--- src/rtl/wb_burst_sram_ctrl_if.sv ---
// Wishbone B3 signal bundle between the core's external bus master and the
// burst SRAM controller. The master modport drives requests; the slave modport
// answers with data and ack/err/rty. AW is the byte-address width.
interface wb_burst_sram_ctrl_if #(
   parameter int AW = 32
);
   logic [AW-1:0] wb_adr_i;
   logic [31:0]   wb_dat_i;
   logic [3:0]    wb_sel_i;
   logic          wb_we_i;
   logic          wb_cyc_i;
   logic          wb_stb_i;
   logic [2:0]    wb_cti_i;
   logic [1:0]    wb_bte_i;
   logic [31:0]   wb_dat_o;
   logic          wb_ack_o;
   logic          wb_err_o;
   logic          wb_rty_o;

   modport master (
      output wb_adr_i, wb_dat_i, wb_sel_i, wb_we_i, wb_cyc_i, wb_stb_i,
             wb_cti_i, wb_bte_i,
      input  wb_dat_o, wb_ack_o, wb_err_o, wb_rty_o
   );

   modport slave (
      input  wb_adr_i, wb_dat_i, wb_sel_i, wb_we_i, wb_cyc_i, wb_stb_i,
             wb_cti_i, wb_bte_i,
      output wb_dat_o, wb_ack_o, wb_err_o, wb_rty_o
   );
endinterface

--- src/rtl/wb_burst_sram_ctrl.sv ---
// Purpose : Wishbone B3 slave (classic + CTI/BTE bursts) driving a single-port
//           synchronous SRAM with one-cycle read latency; out-of-range -> err.
// Latency : classic ack one clock after stb (2 clocks/transfer); bursts ack
//           first beat one clock after stb, then one beat per clock.
// Backpressure: master wait states (stb low, cyc high) stall the burst with no
//           ack and the pending read is reissued; cyc low aborts to IDLE.
// Ports   : clk, rst_n (async active-low); wb (slave modport of
//           wb_burst_sram_ctrl_if); sram_en/we/be/addr/wdata to the SRAM,
//           sram_rdata from it (wb_dat_o passes it straight through).
module wb_burst_sram_ctrl #(
   parameter  int MEM_WORDS = 1024,
   parameter  int AW        = 32,
   localparam int SAW       = $clog2(MEM_WORDS)
) (
   input  logic                clk,
   input  logic                rst_n,
   wb_burst_sram_ctrl_if.slave wb,
   output logic                sram_en,
   output logic                sram_we,
   output logic [3:0]          sram_be,
   output logic [SAW-1:0]      sram_addr,
   output logic [31:0]         sram_wdata,
   input  logic [31:0]         sram_rdata
);

   localparam logic [2:0]    CTI_CONST = 3'b001;
   localparam logic [2:0]    CTI_INCR  = 3'b010;
   localparam logic [2:0]    CTI_EOB   = 3'b111;
   localparam logic [AW-3:0] MEM_LIMIT = (AW-2)'(MEM_WORDS);

   typedef enum logic [1:0] {
      IDLE   = 2'd0,
      SINGLE = 2'd1,
      BURST  = 2'd2,
      ERR    = 2'd3
   } state_t;

   state_t        state_q, state_d;
   // One extra MSB so a linear burst running past the top word is visible
   // as out of range instead of silently wrapping to word 0.
   logic [SAW:0]  cnt_q, cnt_d;
   // Direction is latched at acceptance so wait-state cycles, where the
   // master's we may be meaningless, still behave as the burst requires.
   logic          we_q, we_d;

   logic [AW-3:0] idx;
   logic          idx_in_range;
   logic          cnt_in_range;
   logic          beat;
   logic [SAW:0]  cnt_nxt;

   logic          ack_c, err_c, en_c, we_c;
   logic [SAW-1:0] addr_c;

   logic          unused_adr_lsb;
   assign unused_adr_lsb = &{1'b0, wb.wb_adr_i[1:0]};

   assign idx          = wb.wb_adr_i[AW-1:2];
   assign idx_in_range = (idx < MEM_LIMIT);
   assign cnt_in_range = ~cnt_q[SAW];
   assign beat         = wb.wb_cyc_i & wb.wb_stb_i;

   // Address of the beat after cnt. Constant bursts stay put, linear ones
   // step by one, wrap-N bursts step only the low log2(N) bits.
   function automatic logic [SAW:0] next_addr(input logic [SAW:0] c,
                                              input logic [2:0]   cti,
                                              input logic [1:0]   bte);
      logic [SAW:0] inc;
      logic [SAW:0] r;
      inc = c + (SAW+1)'(1);
      r   = inc;
      if (cti == CTI_CONST) begin
         r = c;
      end else begin
         case (bte)
            2'b00:   r = inc;
            2'b01:   r = {c[SAW:2], inc[1:0]};
            2'b10:   r = {c[SAW:3], inc[2:0]};
            default: r = {c[SAW:4], inc[3:0]};
         endcase
      end
      return r;
   endfunction

   assign cnt_nxt = next_addr(cnt_q, wb.wb_cti_i, wb.wb_bte_i);

   // Bus and SRAM strobes are decoded from the registered state and the
   // live request: the SRAM read must launch in the acceptance cycle and
   // burst acks follow stb in the same cycle, so registering them would
   // cost a clock per beat.
   always_comb begin
      state_d = state_q;
      cnt_d   = cnt_q;
      we_d    = we_q;
      ack_c   = 1'b0;
      err_c   = 1'b0;
      en_c    = 1'b0;
      we_c    = 1'b0;
      addr_c  = cnt_q[SAW-1:0];

      case (state_q)
         IDLE: begin
            if (beat) begin
               cnt_d = idx[SAW:0];
               we_d  = wb.wb_we_i;
               if (!idx_in_range) begin
                  state_d = ERR;
               end else begin
                  if (wb.wb_cti_i == CTI_CONST || wb.wb_cti_i == CTI_INCR) begin
                     state_d = BURST;
                  end else begin
                     state_d = SINGLE;
                  end
                  // Launch the read now so data is on sram_rdata for the ack.
                  if (!wb.wb_we_i) begin
                     en_c   = 1'b1;
                     addr_c = idx[SAW-1:0];
                  end
               end
            end
         end

         SINGLE: begin
            state_d = IDLE;
            if (wb.wb_cyc_i) begin
               ack_c = 1'b1;
               if (we_q) begin
                  en_c = 1'b1;
                  we_c = 1'b1;
               end
            end
         end

         ERR: begin
            state_d = IDLE;
            err_c   = wb.wb_cyc_i;
         end

         BURST: begin
            if (!wb.wb_cyc_i) begin
               state_d = IDLE;
            end else begin
               if (beat && cnt_in_range) begin
                  ack_c = 1'b1;
                  cnt_d = cnt_nxt;
                  if (wb.wb_cti_i == CTI_EOB) begin
                     state_d = IDLE;
                  end
               end
               if (beat && !cnt_in_range) begin
                  err_c   = 1'b1;
                  state_d = IDLE;
               end
               if (we_q) begin
                  en_c = ack_c;
                  we_c = ack_c;
               end else begin
                  // Read ahead: on an ack fetch the following beat's word,
                  // otherwise refetch the pending one so a wait state
                  // neither skips nor repeats a word.
                  en_c   = 1'b1;
                  addr_c = ack_c ? cnt_nxt[SAW-1:0] : cnt_q[SAW-1:0];
               end
            end
         end

         default: begin
            state_d = IDLE;
         end
      endcase
   end

   always_ff @(posedge clk or negedge rst_n) begin
      if (!rst_n) begin
         state_q <= IDLE;
         cnt_q   <= '0;
         we_q    <= 1'b0;
      end else begin
         state_q <= state_d;
         cnt_q   <= cnt_d;
         we_q    <= we_d;
      end
   end

   // Gating with rst_n makes reset take effect within the cycle it is
   // asserted, so a write in flight when reset hits never reaches the SRAM.
   assign wb.wb_ack_o = rst_n & ack_c;
   assign wb.wb_err_o = rst_n & err_c;
   assign wb.wb_rty_o = 1'b0;
   assign wb.wb_dat_o = sram_rdata;

   assign sram_en    = rst_n & en_c;
   assign sram_we    = rst_n & we_c;
   assign sram_be    = wb.wb_sel_i;
   assign sram_addr  = addr_c;
   assign sram_wdata = wb.wb_dat_i;

endmodule

--- src/flat_wrapper.sv ---
// flat-port wrapper written by rule: the top's interface ports become plain ports
module wb_burst_sram_ctrl_flat 
#(
   parameter  int MEM_WORDS = 1024,
   parameter  int AW        = 32,
   localparam int SAW       = $clog2(MEM_WORDS)
)
  (clk, rst_n, sram_en, sram_we, sram_be, sram_addr, sram_wdata, sram_rdata, wb_wb_adr_i, wb_wb_dat_i, wb_wb_sel_i, wb_wb_we_i, wb_wb_cyc_i, wb_wb_stb_i, wb_wb_cti_i, wb_wb_bte_i, wb_wb_dat_o, wb_wb_ack_o, wb_wb_err_o, wb_wb_rty_o);
  wb_burst_sram_ctrl_if #(.AW(AW)) wb_i ();
  input  logic clk;
  input  logic rst_n;
  output logic sram_en;
  output logic sram_we;
  output logic [3:0] sram_be;
  output logic [SAW-1:0] sram_addr;
  output logic [31:0] sram_wdata;
  input  logic [31:0] sram_rdata;
  input wire logic [$bits(wb_i.wb_adr_i)-1:0] wb_wb_adr_i;
  input wire logic [$bits(wb_i.wb_dat_i)-1:0] wb_wb_dat_i;
  input wire logic [$bits(wb_i.wb_sel_i)-1:0] wb_wb_sel_i;
  input wire logic [$bits(wb_i.wb_we_i)-1:0] wb_wb_we_i;
  input wire logic [$bits(wb_i.wb_cyc_i)-1:0] wb_wb_cyc_i;
  input wire logic [$bits(wb_i.wb_stb_i)-1:0] wb_wb_stb_i;
  input wire logic [$bits(wb_i.wb_cti_i)-1:0] wb_wb_cti_i;
  input wire logic [$bits(wb_i.wb_bte_i)-1:0] wb_wb_bte_i;
  output wire logic [$bits(wb_i.wb_dat_o)-1:0] wb_wb_dat_o;
  output wire logic [$bits(wb_i.wb_ack_o)-1:0] wb_wb_ack_o;
  output wire logic [$bits(wb_i.wb_err_o)-1:0] wb_wb_err_o;
  output wire logic [$bits(wb_i.wb_rty_o)-1:0] wb_wb_rty_o;
  assign wb_i.wb_adr_i = wb_wb_adr_i;
  assign wb_i.wb_dat_i = wb_wb_dat_i;
  assign wb_i.wb_sel_i = wb_wb_sel_i;
  assign wb_i.wb_we_i = wb_wb_we_i;
  assign wb_i.wb_cyc_i = wb_wb_cyc_i;
  assign wb_i.wb_stb_i = wb_wb_stb_i;
  assign wb_i.wb_cti_i = wb_wb_cti_i;
  assign wb_i.wb_bte_i = wb_wb_bte_i;
  assign wb_wb_dat_o = wb_i.wb_dat_o;
  assign wb_wb_ack_o = wb_i.wb_ack_o;
  assign wb_wb_err_o = wb_i.wb_err_o;
  assign wb_wb_rty_o = wb_i.wb_rty_o;
  wb_burst_sram_ctrl #(.MEM_WORDS(MEM_WORDS), .AW(AW)) u_core (.clk(clk), .rst_n(rst_n), .wb(wb_i), .sram_en(sram_en), .sram_we(sram_we), .sram_be(sram_be), .sram_addr(sram_addr), .sram_wdata(sram_wdata), .sram_rdata(sram_rdata));
endmodule
--- config.mk ---
export PLATFORM = ihp-sg13g2
export DESIGN_NAME = wb_burst_sram_ctrl_flat
export DESIGN_NICKNAME = d
export VERILOG_FILES = /design/src/rtl/wb_burst_sram_ctrl_if.sv /design/src/rtl/wb_burst_sram_ctrl.sv /design/src/flat_wrapper.sv
export SDC_FILE = /design/constraint.sdc
export NUM_CORES = 1
export LEC_CHECK = 0
export BUFFER_PORTS_ARGS = -buffer_cell sg13g2_buf_2
export CORE_UTILIZATION = 36
export CTS_CLUSTER_SIZE = 8
export DETAILED_ROUTE_END_ITERATION = 8
export PLACE_DENSITY_LB_ADDON = 0.25
export SLEW_MARGIN = 20
export SYNTH_ARGS = -nofsm -noshare
export SYNTH_HDL_FRONTEND = slang
export SYNTH_SLANG_ARGS = --single-unit
--- constraint.sdc ---
create_clock -name clk -period 1.86 [get_ports clk]
set_input_delay 0.465 -clock clk [delete_from_list [all_inputs] [get_ports clk]]
set_output_delay 0.465 -clock clk [all_outputs]
set_load 0.005 [all_outputs]
After elaboration in Yosys (flattened, before gate mapping)
Index checks and enable logic that the tools add are counted.
- $add $sub $neg: 1
- $lt $le $gt $ge: 1
- eq/ne operators: 17
- mux-type cells: 41
- bitwise operators: 6
- reduce and logical (&&, ||, !) cells: 11
- operators with widths (kind ; count):
    10-bit 2-to-1 mux ; 6
    11-bit 2-to-1 mux ; 4
    11-bit case mux with 3 select lines ; 1
    30-bit by 11-bit < comparator with 1-bit output, second input constant ; 1
    11-bit case mux with 2 select lines ; 1
    10-bit case mux with 2 select lines ; 1
    1-bit 2-to-1 mux ; 16
    2-bit 2-to-1 mux ; 7
    11-bit by 1-bit adder with 11-bit output, second input constant ; 1
    2-bit != test, second input constant ; 5
    4-bit by 2-bit != test with 1-bit output, second input constant ; 2
    8-bit AND reduction ; 1
    2-bit == test, second input constant ; 3
    1-bit case mux with 2 select lines ; 3
    2-bit case mux with 3 select lines ; 1
    1-bit AND ; 5
    2-bit by 1-bit == test with 1-bit output, second input constant ; 2
    2-bit zero test ; 2
    2-bit by 1-bit != test with 1-bit output, second input constant ; 2
    4-bit AND reduction ; 1
    3-bit by 1-bit == test with 1-bit output, second input constant ; 1
    3-bit by 2-bit == test with 1-bit output, second input constant ; 1
    3-bit == test, second input constant ; 1
    1-bit case mux with 3 select lines ; 1
    7 further kinds ; 8
- flip-flop bits (word level): 14
- input port bits: 110
- output and inout port bits: 83
- logic and storage cells: 81

Depth between registers and ports, before layout
Gate-level depths: netlist of run 1.
- word-level depth: 9
- depth in mapped cells: 7
- mapped depth without buffers: 5

Least setup slack after synthesis of run 1
No wires, ideal clock.
- kind: input port to output port
- start point: input port wb_wb_adr_i[27]
- end point: output port sram_addr[9]
- arrival: 1348 ps
- data required time: 1395 ps
- slack: 47 ps
- stages on the path: 6
- buffers on the path: 1
- cells stage by stage: nor4_2 -> nand4_1 -> nor4_2 -> buf_8 -> nor3_1 -> nand2b_1
- longest elaborated chain between the ends: 4
- RTL lines (element ; line ; text):
    start, declared ; flat_wrapper.sv:18 ; input wire logic [$bits(wb_i.wb_adr_i)-1:0] wb_wb_adr_i;
    30-bit by 11-bit < comparator with 1-bit output ; wb_burst_sram_ctrl.sv:59 ; assign idx_in_range = (idx < MEM_LIMIT);
    10-bit 2-to-1 mux ; wb_burst_sram_ctrl.sv:106 ; if (!idx_in_range) begin
    10-bit 2-to-1 mux ; wb_burst_sram_ctrl.sv:103 ; if (beat) begin
    10-bit case mux with 2 select lines ; wb_burst_sram_ctrl.sv:101 ; case (state_q)
    end, declared ; flat_wrapper.sv:15 ; output logic [SAW-1:0] sram_addr;
No other way between the ends.

Worst setup path in the final report of run 1
- start point: input port wb_wb_adr_i[13]
- end point: output port sram_addr[8]
Same word-level chain as after synthesis.

==> metrics.md, run 1 <==
| Metric | Value |
|---|---|
| Violated checks | `setup timing` |
| Ranking of synthesized cells by instance count | `buf_1 (75), nand2_1 (22), o21ai_1 (22), nand3_1 (17)` |
| DRT Pass-1 Iters | `4` |
| Skew-Pair Late Insertion Delay | `180 ps` |
| Crit path time final | `2010 ps` |
| Pins over their fanout limit | `0` |
| Post-Syn Nets | `389` |
| Clock transition time at the flip-flop clock pins of the worst setup and hold paths | `50 ps` |
| Area share of the largest cell type after synthesis | `0.218` |
| Pre-CTS setup slack | `-168 ps` |
| Post-synthesis average cell area | `11.3 µm²` |
| Slew of the pin with the lowest slew margin | `262 ps` |
| Worst-case clock buffer depth | `2` |
| Count of yosys warnings during synthesis | `1` |
| Number of antenna violations at the first check in global routing | `0` |
| Reg2reg path depth | `8` |
| Initial core utilization | `0.373` |
| Routed Wire Length | `7.53 mm` |
| Terminus of the critical flop-to-flop path | `u_core.cnt_q[2]` |
| Synth-to-layout area growth | `14.6%` |
| R2r setup slk | `560 ps` |
| Class of the worst hold path | `reg -> reg` |
| Most prevalent standard cell on the critical path | `buf_2` |
| Height of the die | `129 µm` |
| Layout fillers | `555` |
| Antenna diode count | `0` |
| Level count of the clock H-tree | `1` |
| Estimated wirelength of the detail-placed design | `6.10 mm` |
| Most frequently used cell type in the post-synthesis netlist | `buf_1` |
| Power per standard cell area | `295 nW/µm²` |
| Relative slew slack | `0.895` |
| Endpoint kind of the worst setup timing path | `output pin` |
| Cells along the critical path | `buf_2, nor4_2, nand4_1, buf_4, nor4_2, buf_2, nand3b_1, nand3_1, buf_2` |
| Power spent charging and discharging nets | `0.000322 W` |
| Metal2 routed wirelength after detailed routing | `3.56 mm` |
| Pleak | `318 nW` |
| Yosys top cell by area | `dfrbpq_1` |
| Final Skew | `1.91 ps` |
| Length of routed Metal3 wiring | `3.75 mm` |
| Metal4 routed WL | `221 µm` |
| Total Nets Final | `419` |
| Max-slew violation count | `0` |
| Yosys cell types | `29` |
| Vias in the first global route | `1,956` |
| Number of buffers created by CTS | `3` |
| Core area | `8450 µm²` |
| Comb power frac | `0.370` |
| Final core area utilization | `0.428` |
| CTS sink count | `14` |
| Delay contributed by the slowest stage of the critical path | `180 ps` |
| Tcrit/Tclk final | `1.08` |
| Final worst-path setup slack | `-149 ps` |
| Main flop type after synthesis | `dfrbpq_1` |
| Relative contribution of the clock network to total power | `0.120` |
| Post-DRT Antenna Nets | `0` |
| Cell area after technology mapping | `3150 µm²` |
| Count of mapped cells out of synthesis | `279` |
| Tapcells inserted | `0` |
| CP Capture Point | `sram_addr[8]` |
| Peak supply drop | `2.79 mV` |
| Sequential group share of total power | `0.510` |
| Global router's overall resource usage | `0.0622` |
| Remaining design rule violation count | `0` |
| Largest net degree at the start of global routing | `9` |
| Number of buffer cells added on primary ports | `53` |
| Cell at the slowest stage of the critical path | `nor4_2` |
| Floorplan die area | `16,500 µm²` |
| Die outline width | `129 µm` |
| Share of total power consumed by net switching | `0.302` |
| Result of the run | `finished, violations left` |
| Vias post-DR | `1,871` |
| Multi-input gate area in the final layout | `1790 µm²` |
| Arrival time of the worst setup path | `1540 ps` |
| Detailed-route vias per instance | `6.09` |
| Share of post-route cells with drive strength above 1 | `0.261` |
| Category of the most critical setup path | `in -> out` |
| Hold Violations, Final | `0` |
| Global placer's final weighted congestion | `0.595` |
| Number of ports placed on the die boundary | `193` |
| Total global routing overflow | `0` |
| Wire length of the first global-routing pass | `11.7 mm` |
| Startpoint of the most critical register-to-register path | `u_core.state_q[0]` |
| Unrepaired setup endpoints after global routing | `yes` |
| Initial detailed-routing violation count | `146` |
| Post-CTS Hold Buffers | `0` |
| Part of the Yosys area used for sequential elements | `0.218` |
| Ranking of synthesized cells by area | `dfrbpq_1 (22%), buf_1 (17%), o21ai_1 (6.3%)` |
| Cell row count | `24` |
| CTS tree | `done` |
| Max Freq | `0.498 GHz` |
| Root buffer selected by CTS | `buf_4` |
| Max-cap check violation count | `0` |
| Mean routed wirelength per cell | `24.5 µm` |
| Number of flip-flops and latches in the synthesized netlist | `14` |
| Critical-path maximum fanout | `6` |
| Internal power of the cells | `0.000745 W` |
| Worst setup path startpoint | `wb_wb_adr_i[13]` |
| Endpoint required time on the critical path | `1390 ps` |
| Final setup violation count | `11` |
| Element type at the critical path start | `input port` |
| Area taken by flip-flops and latches | `686 µm²` |
what timing repair did:
| item | 4_1_cts | 5_1_grt |
|---|---|---|
| setup endpoints to repair | 11 | 11 |
| setup buffers | 3 | 6 |
| gates resized for setup | 7 | 8 |
| gates cloned | 0 | 0 |
| pin swaps | 9 | 6 |
cells by family after synthesis:
family	Yosys count	synth area share
other	1	0.00230
AOI/OAI and AO/OA	52	0.163
DFF	14	0.218
xor gates and xnor gates	2	0.00921
and+or+nand+nor	113	0.357
muxes	5	0.0288
buffers and inverters	92	0.222
state kept, by name (all words and copies together) (netlist names):
signal / flops
u_core.state_q: 2
u_core.we_q: 1
u_core.cnt_q: 11
worst min path at each step:
stage	cells past startpoint	slack, ps	endpoint	start
final	2	330	u_core.cnt_q[5]	u_core.cnt_q[5]
after global routing	2	350	u_core.cnt_q[5]	u_core.cnt_q[5]
after CTS	2	340	u_core.cnt_q[5]	u_core.cnt_q[5]
after detailed placement	2	320	u_core.cnt_q[5]	u_core.cnt_q[5]
after global placement	2	320	u_core.cnt_q[5]	u_core.cnt_q[5]
after floorplan	2	290	u_core.cnt_q[5]	u_core.cnt_q[5]
power groups by stage:
stage          sequential (W)  combinational [W]  clock, W
2_1_floorplan        0.000531           0.000262         0
3_3_place_gp         0.000550           0.000373         0
3_5_place_dp         0.000550           0.000375         0
4_1_cts              0.000545           0.000387  0.000131
5_1_grt              0.000556           0.000447  0.000138
6_report             0.000544           0.000395  0.000129
cells in the final DEF (no fill, tap or decap), types with 3 or more instances in the layout:
master | Yosys | layout
inv_1 | 12 | 12
nor4_2 | 7 | 7
a21oi_1 | 14 | 12
nand2_1 | 22 | 18
a221oi_1 | 3 | 3
nor2b_1 | 3 | 3
or2_1 | 5 | 5
buf_2 | 2 | 56
nand2_2 | 0 | 4
nor3_1 | 8 | 7
nand2b_1 | 7 | 7
nor4_1 | 4 | 4
buf_16 | 0 | 3
buf_4 | 0 | 4
and2_1 | 8 | 8
mux2_1 | 5 | 5
a22oi_1 | 11 | 11
nand4_1 | 5 | 5
nand3b_1 | 8 | 8
nor2_1 | 13 | 13
buf_1 | 75 | 43
o21ai_1 | 22 | 22
nand3_1 | 17 | 17
dfrbpq_1 | 14 | 14
stage by stage:
step	setup TNS (ps)	std cells	hold slack (ps)	power, W	area (µm²)
5_1_grt	-2600	307	354	0.00114	3610
4_1_cts	-1370	302	336	0.00106	3490
3_3_place_gp	-1440	296	323	0.000923	3350
6_report	-1350	307	330	0.00107	3610
3_5_place_dp	-1460	296	319	0.000925	3350
2_1_floorplan	0	279	289	0.000793	3150
layout make-up:
class | instances | area share
Multi-Input combinational cell | 172 | 0.496
Sequential cell | 14 | 0.190
Timing Repair Buffer | 105 | 0.282
Tie cell | 1 | 0.00201
Clock buffer | 3 | 0.0120
Inverter | 12 | 0.0181
per-layer routing:
metal	global-route usage	part of all wire	up-vias
Metal5	0	0	-
Metal2	0.138	0.47	855
Metal1	-	-	967
Metal4	0.00375	0.029	0
Metal3	0.111	0.50	49
worst max-delay path: cells and delay by family:
kind                   cells  cell delay (ps)
buffers and inverters      4              450
AND/OR/NAND/NOR            5              640
(Power assumes the default switching activity.)
==> inputs of run 2 (changes only) <==
ABC_AREA = 1   (was unset)
CORE_UTILIZATION = 37   (was 36)
==> run 2 against run 1 <==
The run still ends with setup timing unresolved. Highest routed layer is now Metal5. Clock power about the same. Die area up 1.6%. Sequential power is 5.9% higher. Power increased by 15%.
==> metrics.md, run 2 <==
| Metric | Value |
|---|---|
| Arrival time of the worst setup path | `1430 ps` |
| Pins over their fanout limit | `0` |
| Core area | `8530 µm²` |
| Synthesized-area fraction occupied by ao, oa, aoi and oai cells | `0.158` |
| CTS tree | `done` |
| Die outline width | `130 µm` |
| Endpoint kind of the worst setup timing path | `output pin` |
| Max reg flops | `11` |
| Total Nets Final | `453` |
| Global router's overall resource usage | `0.0634` |
| Tapcells inserted | `0` |
| Remaining design rule violation count | `0` |
| Most prevalent standard cell on the critical path | `buf_2` |
| Antenna diode count | `0` |
| Post-Syn Nets | `445` |
| Largest family of logic cells by synthesized area | `simple AND/OR/NAND/NOR gates` |
| Reg2reg path depth | `8` |
| Vias post-DR | `2,022` |
| Register ranked first by flip-flop count | `u_core.cnt_q` |
| Portion of netlist area occupied by mux cells | `0` |
| Wire length of the first global-routing pass | `12.4 mm` |
| Clock transition time at the flip-flop clock pins of the worst setup and hold paths | `60 ps` |
| Initial detailed-routing violation count | `131` |
| Max Freq | `0.529 GHz` |
| Number of ports placed on the die boundary | `193` |
| Hold Violations, Final | `0` |
| Yosys cell types | `24` |
| Synth-to-layout area growth | `7.89%` |
| Unrepaired setup endpoints after global routing | `yes` |
| Power per standard cell area | `344 nW/µm²` |
| Post-synthesis average cell area | `9.89 µm²` |
| Simple-Gate Fraction of Synth Area | `0.385` |
| Floorplan die area | `16,800 µm²` |
| Area share of xor/xnor cells in the synthesized design | `0.0175` |
| Crit path time final | `1890 ps` |
| Final Skew | `1.54 ps` |
| Class of the worst hold path | `reg -> reg` |
| Commonest cells after routing, fill and taps aside | `nand2_1 (74), buf_2 (53), inv_1 (31), a21oi_1 (25), buf_1 (23)` |
| Tcrit/Tclk final | `1.02` |
| Total global routing overflow | `0` |
| Element type at the critical path start | `input port` |
| Category of the most critical setup path | `in -> out` |
| Ranking of synthesized cells by area | `dfrbpq_1 (21%), buf_1 (16%), nand2_1 (16%)` |
| Main flop type after synthesis | `dfrbpq_1` |
| Post-DRT Antenna Nets | `0` |
| Relative slew slack | `0.899` |
| Skew-Pair Late Insertion Delay | `180 ps` |
| Final setup violation count | `9` |
| Number of buffer cells added on primary ports | `53` |
| Violated checks | `setup timing` |
| Worst-case clock buffer depth | `2` |
| Largest net degree at the start of global routing | `9` |
| Root buffer selected by CTS | `buf_4` |
| Cell row count | `24` |
| Area share of the largest cell type after synthesis | `0.207` |
| Part of the Yosys area used for sequential elements | `0.207` |
| Cells along the critical path | `buf_2, nor2_2, nand2_2, nor3_2, buf_1, nand3_1, buf_4, o21ai_1, nand2_1, buf_2` |
| Initial core utilization | `0.388` |
| Pleak | `315 nW` |
| DRT Pass-1 Iters | `4` |
| Number of antenna violations at the first check in global routing | `0` |
| Global placer's final weighted congestion | `0.546` |
| Detailed-route vias per instance | `5.93` |
| Mean routed wirelength per cell | `23.9 µm` |
| Placed instance area | `3420 µm²` |
| Inst Count DP | `334` |
| Max-cap check violation count | `0` |
| Cell at the slowest stage of the critical path | `nor3_2` |
| Peak supply drop | `4.15 mV` |
| Number of flip-flops and latches in the synthesized netlist | `14` |
| Routed Wire Length | `8.17 mm` |
| Final worst-path setup slack | `-30.4 ps` |
| Smallest hold slack | `323 ps` |
| Result of the run | `finished, violations left` |
| Buffer and inverter count on the worst path | `4` |
| Yosys top cell by area | `dfrbpq_1` |
| Cell area after technology mapping | `3310 µm²` |
| Number of buffers created by CTS | `3` |
| Count of mapped cells out of synthesis | `335` |
| WP depth | `10` |
| Height of the die | `130 µm` |
| Ranking of synthesized cells by instance count | `buf_1 (75), nand2_1 (75), inv_1 (32), a21oi_1 (27)` |
| Count of yosys warnings during synthesis | `1` |
| Critical-path maximum fanout | `8` |
| Hold depth | `2` |
| CTS sink count | `14` |
| Estimated wirelength of the detail-placed design | `6.47 mm` |
| Level count of the clock H-tree | `1` |
| Vias in the first global route | `2,025` |
| Most frequent standard cell in the layout excluding fill and tap cells | `nand2_1` |
| Share of post-route cells with drive strength above 1 | `0.264` |
| Top Registers | `u_core.cnt_q: 11 flops, u_core.state_q: 2 flops, u_core.we_q: 1 flops` |
| Final non-filler cell area | `3570 µm²` |
| Number of standard cells in the final layout excluding fillers | `341` |
| Slew of the pin with the lowest slew margin | `254 ps` |
| Delay-heaviest family, CP | `simple AND/OR/NAND/NOR gates` |
| Delay contributed by the slowest stage of the critical path | `160 ps` |
| Max-slew violation count | `0` |
| Endpoint required time on the critical path | `1390 ps` |
run 2: layout make-up:
type / count / area [µm²]
Fill cell: 609 / 4960
Multi-Input combinational cell: 209 / 1880
Timing Repair Buffer: 81 / 769
Sequential cell: 14 / 689
Inverter: 33 / 187
Clock buffer: 3 / 43.5
Tie cell: 1 / 7.26
run 2: worst paths after layout:
path	from	to	slack [ps]
setup / recovery	wb_wb_adr_i[20]	sram_addr[1]	-30
hold / removal	u_core.cnt_q[9]	u_core.cnt_q[9]	320
setup reg to reg	u_core.state_q[0]	u_core.cnt_q[2]	350
hold reg to reg	u_core.cnt_q[9]	u_core.cnt_q[9]	320
max in group asynchronous	rst_n	u_core.cnt_q[0]	990
min in group asynchronous	rst_n	u_core.cnt_q[2]	540
run 2: power by group:
| part | total [W] | internal, W | switching (W) |
|---|---|---|---|
| sequential | 0.000576 | 0.000514 | 0.0000618 |
| combinational | 0.000520 | 0.000221 | 0.000299 |
| clock | 0.000132 | 0.0000599 | 0.0000720 |
run 2: worst min-delay path, stage by stage (launching register included):
cell and delay, ps:
dfrbpq_1 200, nand2_1 50, nand2_1 50
run 2: kinds of logic (layout without fill, tap and decap cells):
| kind of cell | after synthesis | in the layout |
|---|---|---|
| xor gates and xnor gates | 4 | 4 |
| other | 1 | 1 |
| DFF | 14 | 14 |
| AOI/OAI and AO/OA | 54 | 54 |
| buffers and inverters | 111 | 117 |
| and+or+nand+nor | 151 | 151 |
run 2: what timing repair did:
item	CTS	global route
setup buffers	0	4
endpoints found under the setup margin	0	10
endpoints found under the hold margin	0	0
gates resized for setup	0	13
hold buffers	0	0
run 2: through the flow:
step	setup TNS (ps)	setup slack, ps	total power (W)	util
2_1_floorplan	0	255	0.000924	-
3_3_place_gp	0	23.8	0.00108	0.401
3_5_place_dp	0	14.3	0.00108	0.401
4_1_cts	0	5.87	0.00121	0.406
5_1_grt	-913	-108	0.00132	0.419
6_report	-126	-30.4	0.00123	0.419
run 2: metal layers:
| metal | GRT usage | vias up | wire (µm) |
|---|---|---|---|
| Metal2 | 0.143 | 932 | 4100 |
| Metal1 | - | 1029 | - |
| Metal3 | 0.112 | 54 | 3870 |
| Metal5 | 0 | - | 19 |
| Metal4 | 0.00166 | 7 | 172 |
==> inputs of run 3 (changes only) <==
clock period = 1.72 ns   (was 1.86 ns; I/O delays follow)
==> run 3 against run 2 <==
The run still ends with setup timing unresolved. Wire length increased by 1.7%. Sequential share of layout area fell by 0.91 points. Sequential power grew 7.8%. Worst hold slack got worse by 6.5 ps. Non-clock buffer count increased by 14. Power grew 9.3%. Die area unchanged.
==> metrics.md, run 3 (synthesis gave the netlist of run 2 again) <==
| Metric | Value |
|---|---|
| Number of antenna violations at the first check in global routing | `0` |
| Tcrit/Tclk final | `1.06` |
| Share of post-route cells with drive strength above 1 | `0.262` |
| Max reg flops | `11` |
| Final Skew | `3.78 ps` |
| Cell at the slowest stage of the critical path | `nor3_2` |
| Startpoint of the most critical register-to-register path | `u_core.state_q[0]` |
| Wire length of the first global-routing pass | `12.8 mm` |
| Initial core utilization | `0.388` |
| CTS sink count | `14` |
| Number of buffers created by CTS | `3` |
| Top Registers | `u_core.cnt_q: 11 flops, u_core.state_q: 2 flops, u_core.we_q: 1 flops` |
| Global router's overall resource usage | `0.0655` |
| Pleak | `312 nW` |
| Metal4 track demand over resource | `0.00166` |
| Category of the most critical setup path | `in -> out` |
| Delay contributed by the slowest stage of the critical path | `150 ps` |
| Root buffer selected by CTS | `buf_4` |
| Sum of negative setup slack | `-707 ps` |
| Origin of the worst min-delay path | `u_core.cnt_q[9]` |
| Total Nets Final | `467` |
| Hold depth | `2` |
| Endpoint required time on the critical path | `1290 ps` |
| Pins over their fanout limit | `0` |
| Smallest hold slack | `317 ps` |
| Vias in the first global route | `2,043` |
| Final worst-path setup slack | `-110 ps` |
| Routed Wire Length | `8.30 mm` |
| Floorplan die area | `16,800 µm²` |
| Unrepaired setup endpoints after global routing | `yes` |
| CTS tree | `done` |
| Estimated wirelength of the detail-placed design | `6.74 mm` |
| Worst-case hold path end point | `u_core.cnt_q[9]` |
| Global placer's final weighted congestion | `0.548` |
| Max Freq | `0.546 GHz` |
| Class of the worst hold path | `reg -> reg` |
| Skew-Pair Late Insertion Delay | `180 ps` |
| Largest net degree at the start of global routing | `9` |
| Metal3 usage in global routing | `0.109` |
| Length of routed Metal3 wiring | `3.79 mm` |
| Vias post-DR | `2,044` |
| Antenna diode count | `0` |
| Layout fillers | `582` |
| Element type at the critical path start | `input port` |
| Reg2reg path depth | `8` |
| Core area | `8530 µm²` |
| Remaining design rule violation count | `0` |
| Delay-heaviest family, CP | `simple AND/OR/NAND/NOR gates` |
| Endpoint kind of the worst setup timing path | `output pin` |
| Max-slew violation count | `0` |
| Register ranked first by flip-flop count | `u_core.cnt_q` |
| DRT Pass-1 Iters | `4` |
| Initial detailed-routing violation count | `128` |
| Metal2 routed wirelength after detailed routing | `4.35 mm` |
| Most frequent standard cell in the layout excluding fill and tap cells | `nand2_1` |
| Result of the run | `finished, violations left` |
| Die outline width | `130 µm` |
| Worst-case clock buffer depth | `2` |
| Tapcells inserted | `0` |
| Final setup violation count | `10` |
| Metal4 routed WL | `171 µm` |
| Hold Violations, Final | `0` |
| Max-cap check violation count | `0` |
| Level count of the clock H-tree | `1` |
| Peak supply drop | `4.86 mV` |
| Cells along the critical path | `buf_16, nor2_2, nand2_2, nor3_2, buf_1, nand2_2, nor3_2, buf_8, nand2b_1, nand3_1, nand2_1, buf_2` |
| Crit path time final | `1830 ps` |
| Arrival time of the worst setup path | `1400 ps` |
| R2r setup slk | `250 ps` |
| Commonest cells after routing, fill and taps aside | `nand2_1 (73), buf_2 (54), buf_1 (34), inv_1 (31), a21oi_1 (25)` |
| Cell row count | `24` |
| Grt peak-use layer | `Metal2` |
| Synth-to-layout area growth | `12.7%` |
| Total global routing overflow | `0` |
| Violated checks | `setup timing` |
| Worst setup path startpoint | `wb_wb_adr_i[12]` |
| Slew of the pin with the lowest slew margin | `250 ps` |
| Clock transition time at the flip-flop clock pins of the worst setup and hold paths | `50 ps` |
| Power per standard cell area | `360 nW/µm²` |
| Critical-path maximum fanout | `5` |
| Metal2 capacity usage during global routing | `0.158` |
| Terminus of the critical flop-to-flop path | `u_core.cnt_q[1]` |
| Buffer and inverter count on the worst path | `4` |
| Height of the die | `130 µm` |
| Detailed-route vias per instance | `5.76` |
| Number of buffer cells added on primary ports | `53` |
| Number of ports placed on the die boundary | `193` |
| Relative slew slack | `0.900` |
| Post-DRT Antenna Nets | `0` |
| Mean routed wirelength per cell | `23.4 µm` |
==> run 3: worst max-delay path by stage <==
stage	slack [ps]	cells after the start	to
after global routing	-180	12	sram_addr[3]
after detailed placement	-70	11	sram_addr[4]
after global placement	-70	13	sram_addr[9]
final	-110	12	sram_addr[3]
after CTS	-60	13	sram_addr[9]
after floorplan	190	8	sram_addr[6]
==> run 3: where the power goes <==
| part | internal (W) | switching [W] |
|---|---|---|
| logic | 0.000254 | 0.000329 |
| registers | 0.000553 | 0.0000681 |
| clock network | 0.0000646 | 0.0000736 |
==> run 3: worst register-to-register path: stages (launching register included) <==
cell and delay, ps:
dfrbpq_1 260, nor2_1 200, buf_1 250, nand2_1 110, nand2_1 70, inv_1 120
buf_1 160, nor3_1 130, a21oi_1 50
==> run 3: per-stage QoR <==
step,util,area (µm²),std cells,total power [W],worst slack [ps]
CTS,0.430,3670,354,0.00134,-60.4
global route,0.437,3730,355,0.00144,-184
global placement,0.414,3530,349,0.00118,-69.2
finish,0.437,3730,355,0.00134,-110
floorplan,-,3310,335,0.00100,185
detailed placement,0.414,3530,349,0.00119,-73.9
==> run 3: cell type report <==
type | instances | area, µm² | share of cell area
multi-input combinational | 209 | 1890 | 0.505
clock buffer | 3 | 43.5 | 0.0117
inverter | 33 | 183 | 0.0491
tie | 1 | 7.26 | 0.00194
sequential | 14 | 686 | 0.184
timing repair buffer | 95 | 927 | 0.248
==> run 3: what timing repair did <==
item	CTS	global route
gates resized for setup	9	7
gates cloned	0	0
setup buffers	2	1
pin swaps	6	3
hold buffers	0	0
endpoints found under the setup margin	10	12
==> run 3: per-layer routing <==
metal   share of wire  vias up
Metal1              -     1057
Metal5              0        -
Metal3           0.46       43
Metal4          0.021        0
Metal2           0.52      944
